This design was run with modified .lib files in place of the original ASAP7 PDK's. Gate delays, capacitances and power were changed (see the excerpt below), so these are not the results of the original ASAP7. The PDK's .lef, .gds and wire RC files are unchanged.

[config.mk]
export PLATFORM = asap7
export DESIGN_NAME = reg_file_master
export DESIGN_NICKNAME = d
export VERILOG_FILES = /design/src/rtl/reg_file_master_pkg.sv /design/src/rtl/reg_file_master.sv
export SDC_FILE = /design/constraint.sdc
export NUM_CORES = 1
export LEC_CHECK = 0
export BUFFER_PORTS_ARGS = -buffer_cell BUFx2_ASAP7_75t_R
export CORE_ASPECT_RATIO = 0.5
export CORE_UTILIZATION = 56
export CORNER = WC
export DETAILED_ROUTE_END_ITERATION = 10
export PLACE_DENSITY = 0.88
export REMOVE_ABC_BUFFERS = 1
export SLEW_MARGIN = 10
export SYNTH_ARGS = -nofsm -noshare
export SYNTH_HDL_FRONTEND = slang
export SYNTH_SLANG_ARGS = --single-unit
export TNS_END_PERCENT = 100
export WC_NLDM_LIB_FILES = /design/modified/asap7sc7p5t_AO_RVT_SS_nldm_211120.lib /design/modified/asap7sc7p5t_INVBUF_RVT_SS_nldm_220122.lib /design/modified/asap7sc7p5t_OA_RVT_SS_nldm_211120.lib /design/modified/asap7sc7p5t_SIMPLE_RVT_SS_nldm_211120.lib /design/modified/asap7sc7p5t_SEQ_RVT_SS_nldm_220123.lib
[constraint.sdc]
# times in ps, capacitances in fF
create_clock -name CLK -period 740 [get_ports CLK]
set_clock_uncertainty 10 [all_clocks]
set_input_delay 74 -clock CLK [delete_from_list [all_inputs] [get_ports CLK]]
set_output_delay 74 -clock CLK [all_outputs]
set_load 0.5 [all_outputs]
[src/rtl/reg_file_master_pkg.sv]
// reg_file_master_pkg: shared FSM encoding and default widths for the register-file master
package reg_file_master_pkg;
  localparam int DATA_W_DEF = 16;
  localparam int ADDR_W_DEF = 3;
  typedef enum logic [2:0] {IDLE, WR, RD_ISSUE, RD_WAIT, RSP} state_t;
endpackage

[src/rtl/reg_file_master.sv]
// reg_file_master: turns host write/read-burst requests into register-file enables, one read beat per 3 cycles
module reg_file_master
  import reg_file_master_pkg::*;
#(
  parameter int DATA_W = DATA_W_DEF,
  parameter int ADDR_W = ADDR_W_DEF
) (
  input  logic              CLK,
  input  logic              RST,
  input  logic              req_valid,
  output logic              req_ready,
  input  logic              req_write,
  input  logic [ADDR_W-1:0] req_addr,
  input  logic [DATA_W-1:0] req_wdata,
  input  logic [ADDR_W-1:0] req_len,
  output logic              rsp_valid,
  input  logic              rsp_ready,
  output logic [DATA_W-1:0] rsp_rdata,
  output logic              rsp_last,
  output logic              RF_WrEn,
  output logic              RF_RdEn,
  output logic [ADDR_W-1:0] RF_Addr,
  output logic [DATA_W-1:0] RF_WrData,
  input  logic [DATA_W-1:0] RF_RdData
);
  state_t state, state_n;
  logic [ADDR_W-1:0] addr, addr_n, len, len_n, cnt, cnt_n, rf_addr_n;
  logic [DATA_W-1:0] rdata_n, wdata_n;
  logic ready_n, valid_n, last_n, wr_en_n, rd_en_n;
  // next state plus next value of every registered output; enables default to a one-cycle pulse
  always_comb begin
    state_n   = state;
    addr_n    = addr;
    len_n     = len;
    cnt_n     = cnt;
    rdata_n   = rsp_rdata;
    last_n    = rsp_last;
    valid_n   = 1'b0;
    wr_en_n   = 1'b0;
    rd_en_n   = 1'b0;
    rf_addr_n = RF_Addr;
    wdata_n   = RF_WrData;
    case (state)
      IDLE: if (req_valid && req_ready) begin
        addr_n    = req_addr;
        rf_addr_n = req_addr;
        cnt_n     = '0;
        if (req_write) begin
          state_n = WR;
          wr_en_n = 1'b1;
          wdata_n = req_wdata;
        end else begin
          state_n = RD_ISSUE;
          rd_en_n = 1'b1;
          len_n   = req_len;
        end
      end
      WR:       state_n = IDLE;
      RD_ISSUE: state_n = RD_WAIT;
      RD_WAIT: begin
        state_n = RSP;
        valid_n = 1'b1;
        rdata_n = RF_RdData;
        last_n  = (cnt == len);
      end
      RSP: if (rsp_ready) begin
        last_n = 1'b0;
        if (rsp_last) state_n = IDLE;
        else begin
          state_n   = RD_ISSUE;
          addr_n    = addr + 1'b1;
          rf_addr_n = addr + 1'b1;
          cnt_n     = cnt + 1'b1;
          rd_en_n   = 1'b1;
        end
      end else valid_n = 1'b1;
      default: state_n = IDLE;
    endcase
    ready_n = (state_n == IDLE);
  end
  // state register; reset aborts any transfer in progress
  always_ff @(posedge CLK or negedge RST) begin
    if (!RST) state <= IDLE;
    else state <= state_n;
  end
  // registered outputs and burst bookkeeping
  always_ff @(posedge CLK or negedge RST) begin
    if (!RST) begin
      addr      <= '0;
      len       <= '0;
      cnt       <= '0;
      req_ready <= 1'b0;
      rsp_valid <= 1'b0;
      rsp_rdata <= '0;
      rsp_last  <= 1'b0;
      RF_WrEn   <= 1'b0;
      RF_RdEn   <= 1'b0;
      RF_Addr   <= '0;
      RF_WrData <= '0;
    end else begin
      addr      <= addr_n;
      len       <= len_n;
      cnt       <= cnt_n;
      req_ready <= ready_n;
      rsp_valid <= valid_n;
      rsp_rdata <= rdata_n;
      rsp_last  <= last_n;
      RF_WrEn   <= wr_en_n;
      RF_RdEn   <= rd_en_n;
      RF_Addr   <= rf_addr_n;
      RF_WrData <= wdata_n;
    end
  end
endmodule

[asap7_excerpts/config.mk]
# Some lines of asap7/config.mk
# A value set with ?= is a default, which the design's own settings replace.
export DONT_USE_CELLS          = *x1p*_ASAP7* *xp*_ASAP7*
export DONT_USE_CELLS          += SDF* ICG*
export IO_PLACER_H             ?= M4
export IO_PLACER_V             ?= M5
export PLACE_DENSITY ?= 0.60
export MIN_ROUTING_LAYER       ?= M2
export MIN_CLK_ROUTING_LAYER   ?= M4
export MAX_ROUTING_LAYER       ?= M7
[asap7_excerpts/tech.lef]
# Some lines of asap7/lef/asap7_tech_1x_201209.lef
LAYER M2
  TYPE ROUTING ;
  DIRECTION HORIZONTAL ;
  WIDTH 0.018 ;
  PITCH 0.045 0.036 ;
END M2
LAYER M3
  TYPE ROUTING ;
  DIRECTION VERTICAL ;
  PITCH 0.036 ;
  WIDTH 0.018 ;
END M3
LAYER M4
  TYPE ROUTING ;
  DIRECTION HORIZONTAL ;
  PITCH 0.048 ;
  WIDTH 0.024 ;
END M4
LAYER M5
  TYPE ROUTING ;
  DIRECTION VERTICAL ;
  PITCH 0.048 ;
  WIDTH 0.024 ;
END M5
LAYER M6
  TYPE ROUTING ;
  DIRECTION HORIZONTAL ;
  PITCH 0.064 ;
  WIDTH 0.032 ;
END M6
LAYER M7
  TYPE ROUTING ;
  DIRECTION VERTICAL ;
  PITCH 0.064 ;
  WIDTH 0.032 ;
  TYPE ROUTING ;
  DIRECTION VERTICAL ;
END M7
# Some lines of asap7/lef/asap7sc7p5t_28_R_1x_220121a.lef
SITE asap7sc7p5t
  CLASS CORE ;
  SIZE 0.054 BY 0.270 ;
END asap7sc7p5t
[asap7_excerpts/setRC.tcl]
# Some lines of asap7/setRC.tcl
# kohm/um and fF/um, for estimates until the routed wires are extracted.
set_layer_rc -layer M2 -resistance 4.62311E-02 -capacitance 1.84542E-01
set_layer_rc -layer M3 -resistance 3.63251E-02 -capacitance 1.53955E-01
set_layer_rc -layer M4 -resistance 2.03083E-02 -capacitance 1.89434E-01
set_layer_rc -layer M5 -resistance 1.93005E-02 -capacitance 1.71593E-01
set_layer_rc -layer M6 -resistance 1.18619E-02 -capacitance 1.76146E-01
set_layer_rc -layer M7 -resistance 1.25311E-02 -capacitance 1.47030E-01
set_wire_rc -signal -resistance 3.23151E-02 -capacitance 1.73323E-01
set_wire_rc -clock -resistance 5.13971E-02 -capacitance 1.44549E-01
[asap7_excerpts/modified/cells.lib]
/* modified .lib: these are not the original PDK's values */
/* Excerpt of the modified library that the flow read. It holds, for a selection of cell families,
   the type with the most instances after synthesis (run 1). Some cells of the worst setup path
   after synthesis (run 1) are included. Delay tables are given for some arcs of that path, cut to
   the rows and columns near its slews and loads. Of an arc's conditions, only those that set its
   delay on the path are kept. Further tables are examples, with their first few index points only.
   Units and nominal conditions, the same in each file, are given once. Other cells, attributes and
   tables are omitted. */
/* /design/modified/asap7sc7p5t_AO_RVT_SS_nldm_211120.lib (modified) */
library (asap7sc7p5t_AO_RVT_SS_nldm_211120) {
  delay_model : table_lookup;
  capacitive_load_unit (1,ff);
  leakage_power_unit : "1pW";
  time_unit : "1ps";
  voltage_unit : "1V";
  nom_voltage : 0.63;
  lu_table_template (delay_template_7x7_x1) {
    variable_1 : input_net_transition;
    variable_2 : total_output_net_capacitance;
  }
  power_lut_template (power_template_7x7_x1) {
    variable_1 : input_transition_time;
    variable_2 : total_output_net_capacitance;
  }
  cell (AO211x2_ASAP7_75t_R) {
    area : 0.23328;
    pin (Y) {
      direction : output;
      function : "(A1 * A2) + (B) + (C)";
      timing () {
        related_pin : "C";
        timing_sense : positive_unate;
        timing_type : combinational;
        when : "(A1 * !A2 * !B)";
        cell_rise (delay_template_7x7_x1) {
          index_1 ("20, 40, 80");
          index_2 ("1.44, 2.88");
          values ( \
            "46.5512, 53.9905", \
            "55.9759, 63.4058", \
            "71.8245, 79.5483" \
          );
        }
      }
    }
    pin (A1) {
      direction : input;
      capacitance : 0.835109;
      rise_capacitance : 0.826137;
      fall_capacitance : 0.835109;
    }
    pin (A2) {
      direction : input;
      capacitance : 0.786038;
      rise_capacitance : 0.781573;
      fall_capacitance : 0.786038;
    }
    pin (B) {
      direction : input;
      capacitance : 0.760322;
      rise_capacitance : 0.751918;
      fall_capacitance : 0.760322;
    }
    pin (C) {
      direction : input;
      capacitance : 0.799652;
      rise_capacitance : 0.799652;
      fall_capacitance : 0.797605;
    }
  }
  cell (AO21x1_ASAP7_75t_R) {
    area : 0.08748;
    leakage_power () {
      value : 1436.01;
    }
    pin (Y) {
      direction : output;
      function : "(A1 * A2) + (B)";
      internal_power () {
        related_pin : "B";
        when : "(!A1 * !A2)";
        rise_power (power_template_7x7_x1) {
          index_1 ("5, 10");
          index_2 ("0.72, 1.44, 2.88");
          values ( \
            "0.0644026, 0.0665153, 0.0681299", \
            "0.062537, 0.0647315, 0.0664987" \
          );
        }
      }
    }
    pin (A1) {
      direction : input;
      capacitance : 0.509361;
      rise_capacitance : 0.509361;
      fall_capacitance : 0.501989;
    }
    pin (A2) {
      direction : input;
      capacitance : 0.522969;
      rise_capacitance : 0.522734;
      fall_capacitance : 0.522969;
    }
    pin (B) {
      direction : input;
      capacitance : 0.52385;
      rise_capacitance : 0.520088;
      fall_capacitance : 0.52385;
    }
  }
}
/* /design/modified/asap7sc7p5t_INVBUF_RVT_SS_nldm_220122.lib (modified) */
library (asap7sc7p5t_INVBUF_RVT_SS_nldm_211120) {
  lu_table_template (delay_template_7x7_x1) {
    variable_1 : input_net_transition;
    variable_2 : total_output_net_capacitance;
  }
  power_lut_template (power_template_7x7_x1) {
    variable_1 : input_transition_time;
    variable_2 : total_output_net_capacitance;
  }
  cell (BUFx2_ASAP7_75t_R) {
    area : 0.0729;
    leakage_power () {
      value : 2413.95;
    }
    pin (Y) {
      direction : output;
      function : "A";
      timing () {
        related_pin : "A";
        timing_sense : positive_unate;
        timing_type : combinational;
        cell_rise (delay_template_7x7_x1) {
          index_1 ("5, 10");
          index_2 ("1.44, 2.88");
          values ( \
            "25.8715, 31.4871", \
            "27.8825, 33.5231" \
          );
        }
      }
    }
    pin (A) {
      direction : input;
      capacitance : 0.48624;
      rise_capacitance : 0.48624;
      fall_capacitance : 0.48612;
    }
  }
  cell (INVx1_ASAP7_75t_R) {
    area : 0.04374;
    leakage_power () {
      value : 947.592;
    }
    pin (Y) {
      direction : output;
      function : "!A";
      timing () {
        related_pin : "A";
        timing_sense : negative_unate;
        timing_type : combinational;
        cell_rise (delay_template_7x7_x1) {
          index_1 ("5, 10, 20");
          index_2 ("0.72, 1.44, 2.88");
          values ( \
            "9.83667, 14.4771, 23.6399", \
            "11.5884, 16.2608, 25.4342", \
            "15.0579, 19.8285, 29.0224" \
          );
        }
      }
      internal_power () {
        related_pin : "A";
        rise_power (power_template_7x7_x1) {
          index_1 ("5, 10, 20");
          index_2 ("0.72, 1.44");
          values ( \
            "0.0738264, 0.074966", \
            "0.071716, 0.0733404", \
            "0.0692978, 0.0704209" \
          );
        }
      }
    }
    pin (A) {
      direction : input;
      capacitance : 0.584554;
      rise_capacitance : 0.584554;
      fall_capacitance : 0.583893;
    }
  }
}
/* /design/modified/asap7sc7p5t_OA_RVT_SS_nldm_211120.lib (modified) */
library (asap7sc7p5t_OA_RVT_SS_nldm_211120) {
  lu_table_template (delay_template_7x7_x1) {
    variable_1 : input_net_transition;
    variable_2 : total_output_net_capacitance;
  }
  cell (OAI22x1_ASAP7_75t_R) {
    area : 0.1458;
    leakage_power () {
      value : 2192.31;
    }
    pin (Y) {
      direction : output;
      function : "(!A1 * !A2) + (!B1 * !B2)";
      timing () {
        related_pin : "A1";
        timing_sense : negative_unate;
        timing_type : combinational;
        cell_rise (delay_template_7x7_x1) {
          index_1 ("5, 10, 20");
          index_2 ("0.72, 1.44, 2.88");
          values ( \
            "14.1634, 18.5464, 27.131", \
            "15.2609, 19.6916, 28.3399", \
            "17.4255, 21.8345, 30.5717" \
          );
        }
      }
    }
    pin (A1) {
      direction : input;
      capacitance : 1.25269;
      rise_capacitance : 1.24269;
      fall_capacitance : 1.25269;
    }
    pin (A2) {
      direction : input;
      capacitance : 1.42848;
      rise_capacitance : 1.42848;
      fall_capacitance : 1.42593;
    }
    pin (B1) {
      direction : input;
      capacitance : 1.14322;
      rise_capacitance : 1.14322;
      fall_capacitance : 1.14004;
    }
    pin (B2) {
      direction : input;
      capacitance : 1.31886;
      rise_capacitance : 1.31886;
      fall_capacitance : 1.30484;
    }
  }
}
/* /design/modified/asap7sc7p5t_SIMPLE_RVT_SS_nldm_211120.lib (modified) */
library (asap7sc7p5t_SIMPLE_RVT_SS_nldm_211120) {
  lu_table_template (delay_template_7x7_x1) {
    variable_1 : input_net_transition;
    variable_2 : total_output_net_capacitance;
  }
  cell (AND2x2_ASAP7_75t_R) {
    area : 0.08748;
    leakage_power () {
      value : 2393.97;
    }
    pin (Y) {
      direction : output;
      function : "(A * B)";
    }
    pin (A) {
      direction : input;
      capacitance : 0.554895;
      rise_capacitance : 0.554895;
      fall_capacitance : 0.542071;
    }
    pin (B) {
      direction : input;
      capacitance : 0.608081;
      rise_capacitance : 0.607461;
      fall_capacitance : 0.608081;
    }
  }
  cell (AND2x4_ASAP7_75t_R) {
    area : 0.1458;
    pin (Y) {
      direction : output;
      function : "(A * B)";
      timing () {
        related_pin : "B";
        timing_sense : positive_unate;
        timing_type : combinational;
        cell_rise (delay_template_7x7_x1) {
          index_1 ("20, 40, 80, 160");
          index_2 ("5.76, 11.52, 23.04");
          values ( \
            "61.9369, 78.4866, 109.79", \
            "72.1458, 88.6789, 120.031", \
            "87.0255, 103.853, 135.415", \
            "107.563, 124.54, 156.167" \
          );
        }
      }
    }
    pin (A) {
      direction : input;
      capacitance : 1.18149;
      rise_capacitance : 1.18149;
      fall_capacitance : 1.15725;
    }
    pin (B) {
      direction : input;
      capacitance : 1.13444;
      rise_capacitance : 1.13377;
      fall_capacitance : 1.13444;
    }
  }
  cell (AND3x1_ASAP7_75t_R) {
    area : 0.08748;
    pin (Y) {
      direction : output;
      function : "(A * B * C)";
      timing () {
        related_pin : "B";
        timing_sense : positive_unate;
        timing_type : combinational;
        cell_rise (delay_template_7x7_x1) {
          index_1 ("40, 80, 160");
          index_2 ("0.72, 1.44");
          values ( \
            "69.8515, 79.5505", \
            "82.5405, 92.6491", \
            "101.469, 111.942" \
          );
        }
      }
    }
    pin (A) {
      direction : input;
      capacitance : 0.680348;
      rise_capacitance : 0.678337;
      fall_capacitance : 0.680348;
    }
    pin (B) {
      direction : input;
      capacitance : 0.633805;
      rise_capacitance : 0.633805;
      fall_capacitance : 0.62246;
    }
    pin (C) {
      direction : input;
      capacitance : 0.632825;
      rise_capacitance : 0.632825;
      fall_capacitance : 0.619288;
    }
  }
  cell (AND4x2_ASAP7_75t_R) {
    area : 0.11664;
    pin (Y) {
      direction : output;
      function : "(A * B * C * D)";
      timing () {
        related_pin : "A";
        timing_sense : positive_unate;
        timing_type : combinational;
        cell_rise (delay_template_7x7_x1) {
          index_1 ("40, 80");
          index_2 ("1.44, 2.88, 5.76");
          values ( \
            "94.9683, 107.212, 127.204", \
            "113.774, 126.063, 146.092" \
          );
        }
      }
    }
    pin (A) {
      direction : input;
      capacitance : 0.684378;
      rise_capacitance : 0.683871;
      fall_capacitance : 0.684378;
    }
    pin (B) {
      direction : input;
      capacitance : 0.63258;
      rise_capacitance : 0.63258;
      fall_capacitance : 0.620755;
    }
    pin (C) {
      direction : input;
      capacitance : 0.62808;
      rise_capacitance : 0.62808;
      fall_capacitance : 0.615131;
    }
    pin (D) {
      direction : input;
      capacitance : 0.649994;
      rise_capacitance : 0.649994;
      fall_capacitance : 0.635573;
    }
  }
  cell (NAND2x1_ASAP7_75t_R) {
    area : 0.08748;
    leakage_power () {
      value : 815.92;
    }
    pin (Y) {
      direction : output;
      function : "(!A) + (!B)";
      timing () {
        related_pin : "A";
        timing_sense : negative_unate;
        timing_type : combinational;
        cell_rise (delay_template_7x7_x1) {
          index_1 ("5, 10");
          index_2 ("0.72, 1.44");
          values ( \
            "14.0395, 18.4912", \
            "15.5816, 20.0715" \
          );
        }
      }
    }
    pin (A) {
      direction : input;
      capacitance : 0.971144;
      rise_capacitance : 0.971144;
      fall_capacitance : 0.937041;
    }
    pin (B) {
      direction : input;
      capacitance : 0.970666;
      rise_capacitance : 0.97057;
      fall_capacitance : 0.970666;
    }
  }
  cell (NOR2x1_ASAP7_75t_R) {
    area : 0.08748;
    leakage_power () {
      value : 1785.34;
    }
    pin (Y) {
      direction : output;
      function : "(!A * !B)";
      timing () {
        related_pin : "A";
        timing_sense : negative_unate;
        timing_type : combinational;
        cell_rise (delay_template_7x7_x1) {
          index_1 ("5, 10");
          index_2 ("0.72, 1.44");
          values ( \
            "20.2198, 26.9625", \
            "22.5864, 29.379" \
          );
        }
      }
    }
    pin (A) {
      direction : input;
      capacitance : 0.902597;
      rise_capacitance : 0.876568;
      fall_capacitance : 0.902597;
    }
    pin (B) {
      direction : input;
      capacitance : 0.917428;
      rise_capacitance : 0.917428;
      fall_capacitance : 0.915774;
    }
  }
  cell (OR2x2_ASAP7_75t_R) {
    area : 0.08748;
    leakage_power () {
      value : 1818.61;
    }
    pin (Y) {
      direction : output;
      function : "(A) + (B)";
      timing () {
        related_pin : "A";
        timing_sense : positive_unate;
        timing_type : combinational;
        cell_rise (delay_template_7x7_x1) {
          index_1 ("5, 10, 20");
          index_2 ("1.44, 2.88");
          values ( \
            "25.9746, 31.2581", \
            "27.8496, 33.1281", \
            "31.4024, 36.6673" \
          );
        }
      }
    }
    pin (A) {
      direction : input;
      capacitance : 0.454113;
      rise_capacitance : 0.446057;
      fall_capacitance : 0.454113;
    }
    pin (B) {
      direction : input;
      capacitance : 0.467348;
      rise_capacitance : 0.467348;
      fall_capacitance : 0.466382;
    }
  }
  cell (TIEHIx1_ASAP7_75t_R) {
    area : 0.04374;
    leakage_power () {
      value : 0.789964;
    }
    pin (H) {
      direction : output;
      function : "1";
    }
  }
  cell (XNOR2x2_ASAP7_75t_R) {
    area : 0.16038;
    leakage_power () {
      value : 3214.36;
    }
    pin (Y) {
      direction : output;
      function : "(A * B) + (!A * !B)";
      timing () {
        related_pin : "A";
        timing_sense : positive_unate;
        timing_type : combinational;
        when : "B";
        cell_rise (delay_template_7x7_x1) {
          index_1 ("5, 10");
          index_2 ("1.44, 2.88, 5.76");
          values ( \
            "52.206, 61.8406, 78.4875", \
            "54.3725, 64.0106, 80.6592" \
          );
        }
      }
    }
    pin (A) {
      direction : input;
      capacitance : 1.14578;
      rise_capacitance : 1.14475;
      fall_capacitance : 1.14578;
    }
    pin (B) {
      direction : input;
      capacitance : 1.09066;
      rise_capacitance : 1.09066;
      fall_capacitance : 0.982533;
    }
  }
}
/* /design/modified/asap7sc7p5t_SEQ_RVT_SS_nldm_220123.lib (modified) */
library (asap7sc7p5t_SEQ_RVT_SS_nldm_220123) {
  lu_table_template (delay_template_7x7) {
    variable_1 : input_net_transition;
    variable_2 : total_output_net_capacitance;
  }
  power_lut_template (passive_power_template_7x1) {
    variable_1 : input_transition_time;
  }
  cell (DFFASRHQNx1_ASAP7_75t_R) {
    area : 0.37908;
    leakage_power () {
      value : 2803.07;
    }
    pin (QN) {
      direction : output;
      function : "IQN";
      timing () {
        related_pin : "CLK";
        timing_sense : non_unate;
        timing_type : rising_edge;
        cell_rise (delay_template_7x7) {
          index_1 ("5, 10, 20");
          index_2 ("1.44, 2.88, 5.76");
          values ( \
            "78.5294, 91.2029, 112.179", \
            "80.2747, 92.9446, 113.92", \
            "83.7772, 96.4487, 117.424" \
          );
        }
      }
    }
    pin (CLK) {
      direction : input;
      capacitance : 0.416623;
      rise_capacitance : 0.416623;
      fall_capacitance : 0.41606;
      internal_power () {
        when : "(!D * !RESETN * !SETN * !QN)";
        rise_power (passive_power_template_7x1) {
          index_1 ("5, 10");
          values ( \
            "0.197409, 0.195947" \
          );
        }
      }
    }
    pin (D) {
      direction : input;
      capacitance : 0.506699;
      rise_capacitance : 0.506699;
      fall_capacitance : 0.500825;
    }
    pin (RESETN) {
      direction : input;
      capacitance : 0.675864;
      rise_capacitance : 0.675864;
      fall_capacitance : 0.673023;
    }
    pin (SETN) {
      direction : input;
      capacitance : 0.985354;
      rise_capacitance : 0.985354;
      fall_capacitance : 0.984864;
    }
    ff (IQN,IQNN) {
      clear : "!SETN";
      clocked_on : "CLK";
      next_state : "!D";
      preset : "!RESETN";
    }
  }
}
# results with the modified .lib
Word-level counts from Yosys, hierarchy flattened
Index checks and enable logic that the tools add are counted.

cells by class
  add/subtract/negate cells = 2
  equal/unequal tests = 7
  muxes and demuxes = 25
  bitwise gates (word level) = 1
  reductions and logical operators = 9

operator list
  cell                   count
  $mux W3                8
  $pmux W3 S2            2
  $pmux W3 S4            1
  $mux W1                9
  $add A3 B1 Y3 const B  2
  $eq A3 B2 Y1 const B   2
  $logic_not A3 Y1       2
  $ne A2 B2 Y1 const B   3
  $pmux W1 S2            3
  $reduce_and A3 Y1      2
  $mux W2                2
  $reduce_and A4 Y1      1
  $reduce_bool A2 Y1     2
  $eq A3 B3 Y1           1
  $eq A3 B3 Y1 const B   1
  $reduce_and A2 Y1      1
  $logic_and A1 B1 Y1    1
  $not A1 Y1             1

word-level totals
  flip-flop bits (word level) = 49
  input bits = 43
  output and inout bits = 40
  word-level logic and storage cells = 55

Longest topological paths before layout
Gate-level depths: netlist (run 1).

  depth after elaboration = 4
  depth in mapped cells = 7
  mapped depth without buffers = 4

Worst setup path after synthesis (run 1)
OpenSTA, ideal clock, no wires.

  path kind = register -> register
  start = reg state[0]
  end = reg addr[0]
  setup time = 34.0 ps
  arrival = 428.0 ps
  data required time = 696.0 ps
  path slack = 268.0 ps
  stages on the path, launching flop included = 5
  buffers on the path = 0
  period minus slack after synthesis = 472.0 ps
  cells stage by stage = DFFASRHQNx1 -> AND4x2 -> AND2x4 -> AND3x1 -> AO211x2

between the ends
  word-level cells in the longest chain between the ends = 3
  elaborated cells on any way between the ends = 8
  those cells by class = eq/ne: 4; mux: 1; reduce/logical: 3

RTL lines
  element                                                              line                    source
  from (decl)                                                          reg_file_master.sv:26   state_t state, state_n;
  from (signal assigned)                                               reg_file_master.sv:84   else state <= state_n;
  $eq A3 B3 Y1 or $logic_not A3 Y1 (tied branches)                     reg_file_master.sv:43   case (state)
  $ne A2 B2 Y1 (no source line) or $reduce_bool A2 Y1 (tied branches)  -
  $reduce_and A4 Y1 (no source line)                                   -
  to (signal assigned)                                                 reg_file_master.sv:101  addr <= addr_n;
  to (decl)                                                            reg_file_master.sv:27   logic [ADDR_W-1:0] addr, addr_n, len, len_n, cnt, cnt_n, rf_addr_n;

Several ways; a longest one is shown, not always the timed one.
A chain may end at the register's enable or synchronous reset.

Worst setup path after layout (run 1)
  start = reg state[0]
  end = reg RF_WrData[7]

between the ends
  word-level cells in the longest chain between the ends = 2

RTL lines
  element                             line                    source
  $logic_not A3 Y1                    reg_file_master.sv:43
  $reduce_and A3 Y1 (no source line)  -
  to (signal assigned)                reg_file_master.sv:111  RF_WrData <= wdata_n;
  to (decl)                           reg_file_master.sv:23   output logic [DATA_W-1:0] RF_WrData,

Every way passes these cells.

The excerpt's cells in the synthesized netlist (run 1)
instances and area
  cell              count  area of all instances (um2)
  DFFASRHQNx1       48     18.196
  INVx1             48     2.100
  AO21x1            28     2.449
  NOR2x1            21     1.837
  AND2x2            18     1.575
  AND3x1            5      0.437
  OR2x2             5      0.437
  XNOR2x2           3      0.481
  OAI22x1           3      0.437
  BUFx2             3      0.219
  AO211x2           1      0.233
  AND2x4            1      0.146
  AND4x2            1      0.117
  NAND2x1           1      0.087
  TIEHIx1           1      0.044
  other types (16)  36     4.374
  all cells         223    33.170

Slew, load and delay along the worst setup path after synthesis (run 1)
OpenSTA, ideal clock, no wires.

start of the path
  path kind = register -> register
  clock arrival at the launching flip-flop = 0.0 ps

arc by arc
  cell         timing arc  edges       input transition (ps)  load capacitance (fF)  cell delay (ps)
  DFFASRHQNx1  CLK->QN     rise->rise  0.0                    4.31                   99.9
  AND4x2       A->Y        rise->rise  76.5                   2.44                   120.6
  AND2x4       B->Y        rise->rise  57.4                   6.98                   82.1
  AND3x1       B->Y        rise->rise  55.1                   0.80                   75.7
  AO211x2      C->Y        rise->rise  36.8                   0.51                   49.6

end of the path
  arrival = 428.0 ps
  data required time = 696.0 ps
  path slack = 268.0 ps

# results with the modified .lib
==> results.toml, run 1 <==
[floorplanning]
core_sq_um = 55.7
die_x_um = 12.9
dieArea_sq_um = 95.9
row_count = 19
ios = 83
start_util = 0.596
die_h_um = 7.44

[detailed_routing]
ant_nets = 0
firstDrtPassIters = 3
vias = 2347
m4_length_um = 72
wl_m3_um = 313
routedWlPerCell_um = 1.63
drt_iter0_markers = 63
drt-total-wl_um = 636
viasPerCell = 6.00
wl_m2_um = 194
drc = 0

[global_route]
grt_usage = 0.0853
m3_usage = 0.172
grt.busiest_layer = "M3"
grt_max_degree = 49
grt_first_pass_wirelength_mm = 1.06
grt_use_m2 = 0.171
grtUsagem4 = 0.0304
grt_pass1_vias = 2365
gr-total-overflow = 0

[critical_path]
worstPathMaxFanout = 34
arrival_ps = 626
crit_required_ps = 813
critPathCaptureType = "flip-flop"
critical_path_class = "reg -> reg"
critPathLaunchType = "flip-flop"

[synth]
synth_ff_type = "DFFASRHQNx1"
yosysSeqAreaShare = 0.549
synth_area_leaders = "DFFASRHQNx1 (55%), AO21x1 (7.4%), INVx1 (6.3%)"
synth_cells = 223
async_flop_share = 1.00
synth-seq-cells = 48
synth_top_cell_area_share = 0.549
ys_top_cells_by_count = "DFFASRHQNx1 (48), INVx1 (48), AO21x1 (28)"
syn_area_sq_um = 33.2
syn_area_per_cell_sq_um = 0.149
ys_types = 31
synth_area_leader_cell = "DFFASRHQNx1"
ys.warnings.count = 1

[placement]
dp.cells = 383
portBuffers = 82
post_dp_cell_area_sq_um = 41.2
gp_congestion = 0.543
dp.final_hpwl_um = 499
dp_slack_ps = 198

[finish]
instances_no_fill = 391
num-nets-final = 395
layout-drive-gt1-share = 0.399
syn2layout_area_growth_pct = 26.5
fin_area_sq_um = 42.0
utilization = 0.754
antennaDiodeCount = 0

[timing]
hold_violations = 0
fin_crit_sh = 0.746
finalMaxSlewViolations = 0
setup_ws_ps = 188
fmax_mhz = 1810
max_slew.worst_pin.slew_ps = 225
relSlewSlack = 0.297
rsz0062_at_grt = "false"
layout_min_cycle_time_ps = 552
whs_ps = 13.4
finalSetupViolations = 0

[cts]
htreeDepth = 2
cts_buffers = 5
root_buffer = "BUFx4"
cts-resized-gates = 0
postCtsSetupRepairBufs = 0
cts_hold_buf = 0
clkSinkCount = 48
clockBufferDepth = 2
clock_latency_ps = 87
clk_pin_slew_ps = 41
tritoncts = "built"

[pwr]
p_leak_uw = 0.405
ir_drop_v = 0.00320
powerDensity_nw_per_um2 = 5330

[worst_hold_path]
holdCritPathClass = "in -> reg"

[outcome]
status = "finished, final reports clean"

[flow_run]
maxCapViolCount = 0
-- final timing paths --
kind | end | cells after the start | from | slack (ps)
setup reg to reg | RF_WrData[7] | 5 | state[0] | 188
hold / removal | RF_WrData[0] | 2 | req_wdata[0] | 13
min in group asynchronous | rsp_rdata[5] | 2 | RST | 35
max in group asynchronous | RF_WrData[14] | 2 | RST | 630
setup / recovery | RF_WrData[7] | 5 | state[0] | 188
hold reg to reg | addr[1] | 1 | addr[1] | 84
-- cells in the final DEF, fill, tap and decap left out, types with 2 or more instances in the layout --
cell type    count
OR2x2            5
AND2x2          18
NOR2x1          21
BUFx2           83
OR3x1            3
AND3x1           5
TIEHIx1         48
OA211x2          3
OAI22x1          3
INVx2            3
INVx1           48
AO21x2          11
BUFx3            3
XNOR2x2          3
AO21x1          28
BUFx4            5
AO22x1           2
DFFASRHQNx1     48
AND4x1           2
-- logic make-up (layout without fill, tap and decap cells) --
family / count (synthesis) / count (layout) / synth area share
simple gates: 60 / 60 / 0.171
buf+inv: 60 / 143 / 0.107
compound gates: 51 / 51 / 0.158
flops: 48 / 48 / 0.549
xor+xnor: 3 / 3 / 0.0145
other cells: 1 / 48 / 0.00132
-- cell type report --
cell class	count	area, sq um
Clock buffer	6	0.583
Tie cell	48	2.10
Inverter	50	2.22
Tap cell	38	1.11
Sequential cell	48	18.2
Timing Repair Buffer	85	6.24
Fill cell	285	13.7
Multi-Input combinational cell	114	11.4
Clock inverter	2	0.131
-- metrics by stage --
stage          total power, uW  TNS, ps
6_report                   224        0
4_1_cts                    225        0
3_3_place_gp               197        0
2_1_floorplan              170     -207
3_5_place_dp               200        0
5_1_grt                    233        0
-- metal layers --
layer | up-vias | part of all wire
M1 | 899 | -
M7 | - | 0
M3 | 182 | 0.49
M2 | 1197 | 0.31
M5 | 0 | 0.086
M4 | 69 | 0.11
M6 | 0 | 0
-- worst max-delay path, stage by stage (launching register included) --
cell	delay [ps]
DFFASRHQNx1	119
AND4x2	130
AND3x1	73
BUFx3	89
NOR2x1	55
AO21x2	62
-- power by group --
part	total, uW	internal, uW	switching, uW	leakage (uW)
Sequential	105	87.6	17.2	0.0755
Clock	25.2	6.81	18.3	0.0141
Combinational	93.6	45.0	48.3	0.316
Total	224	139	83.8	0.405
-- flip-flops by register name, summed over array words and instances (netlist names), 2 cells and up --
signal	count
RF_WrData	16
rsp_rdata	16
addr	3
cnt	3
len	3
state	2
(Power assumes the default switching activity.)
==> inputs of run 2 (changes only) <==
- CORE_UTILIZATION: 56 -> 47
- PLACE_DENSITY: 0.88 -> 0.79
- clock period: 740 -> 455 ps (I/O delays scaled with it)
# results with the modified .lib
==> run 2 against run 1 <==
Maximum frequency is 23% higher. Critical endpoint is now RF_WrData[13]. Hold slack worse by 3.6 ps. Largest power group unchanged. Non-clock buffer count is 32 higher. Final area is 7.3% higher. Critical path type unchanged. Sequential cell count stayed put. Die area is 15% higher.
==> results.toml, run 2 (synthesis gave the netlist of run 1 again) <==
[finish]
antennaDiodeCount = 0
utilization = 0.672
layout-drive-gt1-share = 0.453
mostFrequentLayoutCells = "BUFx2 (102), DFFASRHQNx1 (48), TIEHIx1 (48), INVx1 (48), AO21x1 (28)"
top_regs = "RF_WrData: 16 flops, rsp_rdata: 16 flops"
num-nets-final = 427
syn2layout_area_growth_pct = 35.8
layout_commonest_cell = "BUFx2"

[floorplanning]
row_count = 21
die_x_um = 13.9
die_h_um = 7.94
start_util = 0.495
core_sq_um = 67.1
ios = 83
dieArea_sq_um = 110

[critical_path]
critical_path_class = "reg -> reg"
worstPathMaxFanout = 16
critPathCaptureType = "flip-flop"
r2r_slack_ps = 6
crit_required_ps = 529
critPathLaunchType = "flip-flop"
arrival_ps = 522

[global_route]
grt_first_pass_wirelength_mm = 1.07
grt_pass1_vias = 2504
gr-total-overflow = 0
grt_usage = 0.0778
grt_max_degree = 49

[detailed_routing]
vias = 2555
routedWlPerCell_um = 1.59
wl_m3_um = 348
m4_length_um = 58
viasPerCell = 6.00
drt-total-wl_um = 677
ant_nets = 0
drt_iter0_markers = 55
drc = 0
wl_m2_um = 217
firstDrtPassIters = 4

[pwr]
power_switching_uw = 138
internal_power_uw = 234
ir_drop_v = 0.00315
p_sw_frac = 0.370
comb_power_share = 0.446
p_leak_uw = 0.494
p_clk_frac = 0.104
p_seq_frac = 0.449
total_power_uw = 373
powerDensity_nw_per_um2 = 8270

[timing]
layout_min_cycle_time_ps = 449
relSlewSlack = 0.308
max_slew.worst_pin.slew_ps = 221
finalMaxSlewViolations = 0
finalSetupTns_ps = 0
fin_crit_sh = 0.986
rsz0062_at_grt = "false"
fmax_mhz = 2230
finalSetupViolations = 0
hold_violations = 0

[cts]
tritoncts = "built"
root_buffer = "BUFx4"
clkSinkCount = 48
cts_buffers = 5
clockBufferDepth = 2
clock_latency_ps = 87
htreeDepth = 2
clk_pin_slew_ps = 39

[flow_run]
maxCapViolCount = 0

[worst_hold_path]
holdCritPathClass = "in -> async"

[placement]
gp_congestion = 0.522
dp.final_hpwl_um = 511
portBuffers = 82

[outcome]
status = "finished, final reports clean"
==> run 2: changes by cell type in the layout (fill, tap and decap cells not counted) <==
cell,delta
BUFx4f,+1
BUFx6f,+3
BUFx2,+19
BUFx3,+8
AND3x4,+1
AND3x2,+1
AND3x1,-2
INVx3,-1
BUFx12f,+1
==> run 2: cell type report <==
class | instances | area (sq um)
timing repair buffer | 117 | 9.14
tap | 42 | 1.22
clock inverter | 1 | 0.0583
multi-input combinational | 114 | 11.5
tie | 48 | 2.10
clock buffer | 6 | 0.583
sequential | 48 | 18.2
fill | 353 | 22.0
inverter | 50 | 2.22
==> run 2: worst paths after layout <==
path | from | to | cells past startpoint
max | state[1] | RF_WrData[13] | 5
min | RST | rsp_rdata[14] | 2
max reg2reg | state[1] | RF_WrData[13] | 5
min reg2reg | addr[1] | addr[1] | 1
max in group asynchronous | RST | RF_WrData[11] | 2
min in group CLK | req_wdata[1] | RF_WrData[1] | 3
==> run 2: per-layer routing <==
layer	part of all wire	up-vias	track usage
M4	0.086	68	0.0255
M3	0.51	160	0.172
M6	0	0	0
M1	-	962	-
M5	0.078	0	0.0421
M2	0.32	1365	0.144
M7	0	-	0
==> run 2: worst max-delay path, cell delays in order (launching register included) <==
cell,delay [ps]
DFFASRHQNx1,90
AND4x2,114
AND3x4,95
BUFx12f,43
NOR2x1,30
AO21x2,55
==> run 2: power groups by stage <==
stage               Sequential [uW]  Clock [uW]  Combinational (uW)
floorplan                       169           0                 108
global placement                169           0                 158
detailed placement              170           0                 162
CTS                             168        39.5                 166
global route                    170        42.6                 177
finish                          167        38.8                 166
==> run 2: stage by stage <==
stage | std cells | area (sq um) | hold slack (ps) | worst slack [ps]
floorplan | 260 | 33.9 | 8.95 | -302
finish | 426 | 45.0 | 9.83 | 6.36
global placement | 397 | 42.4 | 82.4 | 3.88
detailed placement | 397 | 42.4 | 83.0 | -11.1
global route | 426 | 45.0 | 7.70 | 0.300
CTS | 424 | 44.7 | 11.3 | 1.25
==> run 2: what timing repair did <==
item,CTS,global route
setup endpoints to repair,16,22
cloned,1,0
gates resized for setup,4,5
hold endpoints to repair,19,0
setup buffers,0,2
hold buffers,19,0
pin swaps,1,3
==> inputs of run 3 (changes only) <==
- BUFFER_PORTS_ARGS: -buffer_cell BUFx2_ASAP7_75t_R -> -buffer_cell BUFx3_ASAP7_75t_R
- REMOVE_ABC_BUFFERS: 1 -> default
- SKIP_LAST_GASP: default -> 1
# results with the modified .lib
==> run 3 against run 2 <==
Worst setup slack worse by 1.6 ps. Routed wire length is 4.0% lower. Register-to-register slack worse by 2 ps. Sequential share of layout area is 0.72 points lower. Global-route usage is 0.34 points lower. Sequential cell count stayed put. Via count is 5.8% lower.
==> results.toml, run 3 (synthesis gave the netlist of run 1 again) <==
[outcome]
status = "finished, final reports clean"

[placement]
portBuffers = 82
gp_congestion = 0.524
dp.final_hpwl_um = 510
dp.cells = 393

[timing]
relSlewSlack = 0.304
finalSetupTns_ps = 0
finalSetupViolations = 0
fin_crit_sh = 0.990
whs_ps = 4.47
fmax_mhz = 2220
rsz0062_at_grt = "true"
hold_violations = 0
layout_min_cycle_time_ps = 450
max_slew.worst_pin.slew_ps = 223
finalMaxSlewViolations = 0

[floorplanning]
die_h_um = 7.94
start_util = 0.495
die_x_um = 13.9
ios = 83
dieArea_sq_um = 110
row_count = 21
core_sq_um = 67.1

[pwr]
p_seq_frac = 0.438
p_sw_frac = 0.362
power_switching_uw = 139
p_clk_frac = 0.110
comb_power_share = 0.452
powerDensity_nw_per_um2 = 8350
ir_drop_v = 0.00315
internal_power_uw = 244
p_leak_uw = 0.529

[critical_path]
crit_family = "simple AND/OR/NAND/NOR gates"
r2r_slack_ps = 5
critical_path_class = "reg -> reg"
timing.rr.start = "state[1]"
crit_path_end = "RF_WrData[13]"
cp_slowest_cell = "AND4x2"
r2r_end = "RF_WrData[13]"
worstRegToRegCells = 5
crit_chain = "AND4x2 > AND3x1 > BUFx10 > NOR2x1 > AO21x2"
critPathLaunchType = "flip-flop"
setup.worst_path.start = "state[1]"
arrival_ps = 523
crit_path_max_incr_delay_ps = 107
critPathCaptureType = "flip-flop"
worstPathMaxFanout = 34
cp_num_cells = 5
cp_num_buf_inv = 1
crit_required_ps = 528

[finish]
antennaDiodeCount = 0
multi_input_area_sq_um = 11.5
top_regs = "RF_WrData: 16 flops, rsp_rdata: 16 flops"
syn2layout_area_growth_pct = 38.2
instances_no_fill = 424
num-nets-final = 424
utilization = 0.684
layout_commonest_cell = "BUFx3"
layout-drive-gt1-share = 0.450
fillers = 356
mostFrequentLayoutCells = "BUFx3 (92), DFFASRHQNx1 (48), TIEHIx1 (48), INVx1 (48), AO21x1 (28)"
ff_latch_area_sq_um = 18.2

[detailed_routing]
ant_nets = 0
drt_iter0_markers = 44
vias = 2407
drc = 0
viasPerCell = 5.68
drt-total-wl_um = 650
routedWlPerCell_um = 1.53
firstDrtPassIters = 2
wl_m3_um = 321
m4_length_um = 47
wl_m2_um = 225

[cts]
cts_buffers = 5
clock_latency_ps = 87
clockBufferDepth = 2
clkSinkCount = 48
root_buffer = "BUFx4"
clk_pin_slew_ps = 40
htreeDepth = 2
tritoncts = "built"

[global_route]
grt_usage = 0.0744
grt_first_pass_wirelength_mm = 1.04
grt_max_degree = 49
grt_pass1_vias = 2437
gr-total-overflow = 0

[worst_hold_path]
holdCritPathClass = "in -> async"

[flow_run]
maxCapViolCount = 0
-- run 3: cell type report --
cell class / count / share of cell area
repair buffers: 114 / 0.215
clock buffers: 6 / 0.0149
inverters: 50 / 0.0483
tie cells: 48 / 0.0458
clock inverters: 2 / 0.00254
well taps: 42 / 0.0267
flip-flops and latches: 48 / 0.397
multi-input cells: 114 / 0.250
-- run 3: how the worst min path moves through the flow --
stage	start	to	slack (ps)	depth (start not counted)
floorplan	RST	RF_RdEn	9	0
global placement	req_len[2]	len[2]	82	2
detailed placement	addr[1]	addr[1]	82	1
CTS	rsp_ready	rsp_valid	9	3
global route	RST	rsp_rdata[7]	7	2
finish	RST	rsp_rdata[7]	4	2
-- run 3: power groups by stage --
stage	combinational (uW)	sequential, uW	clock [uW]
floorplan	115	168	0
global placement	167	169	0
detailed placement	170	170	0
CTS	173	168	43.2
global route	184	170	46.2
finish	173	168	42.1
-- run 3: routing by layer --
layer,part of all wire,GRT usage
M2,0.35,0.148
M3,0.49,0.161
M4,0.072,0.0248
M5,0.085,0.0323
M6,0,0
M7,0,0
-- run 3: what timing repair did --
| item | 4_1_cts | 5_1_grt |
|---|---|---|
| hold buffers | 20 | 0 |
| setup buffers | 0 | 3 |
| resized for setup | 1 | 1 |
| endpoints found under the hold margin | 67 | 0 |
| setup endpoints to repair | 10 | 17 |
| pin swaps | 0 | 3 |
-- run 3: through the flow --
stage | worst slack (ps) | total power (uW) | instance area [sq um]
global placement | 13.2 | 336 | 43.3
finish | 4.77 | 383 | 45.9
global route | -4.61 | 400 | 45.9
CTS | 3.33 | 383 | 45.6
floorplan | -13.1 | 283 | 35.3
detailed placement | 0.950 | 340 | 43.3
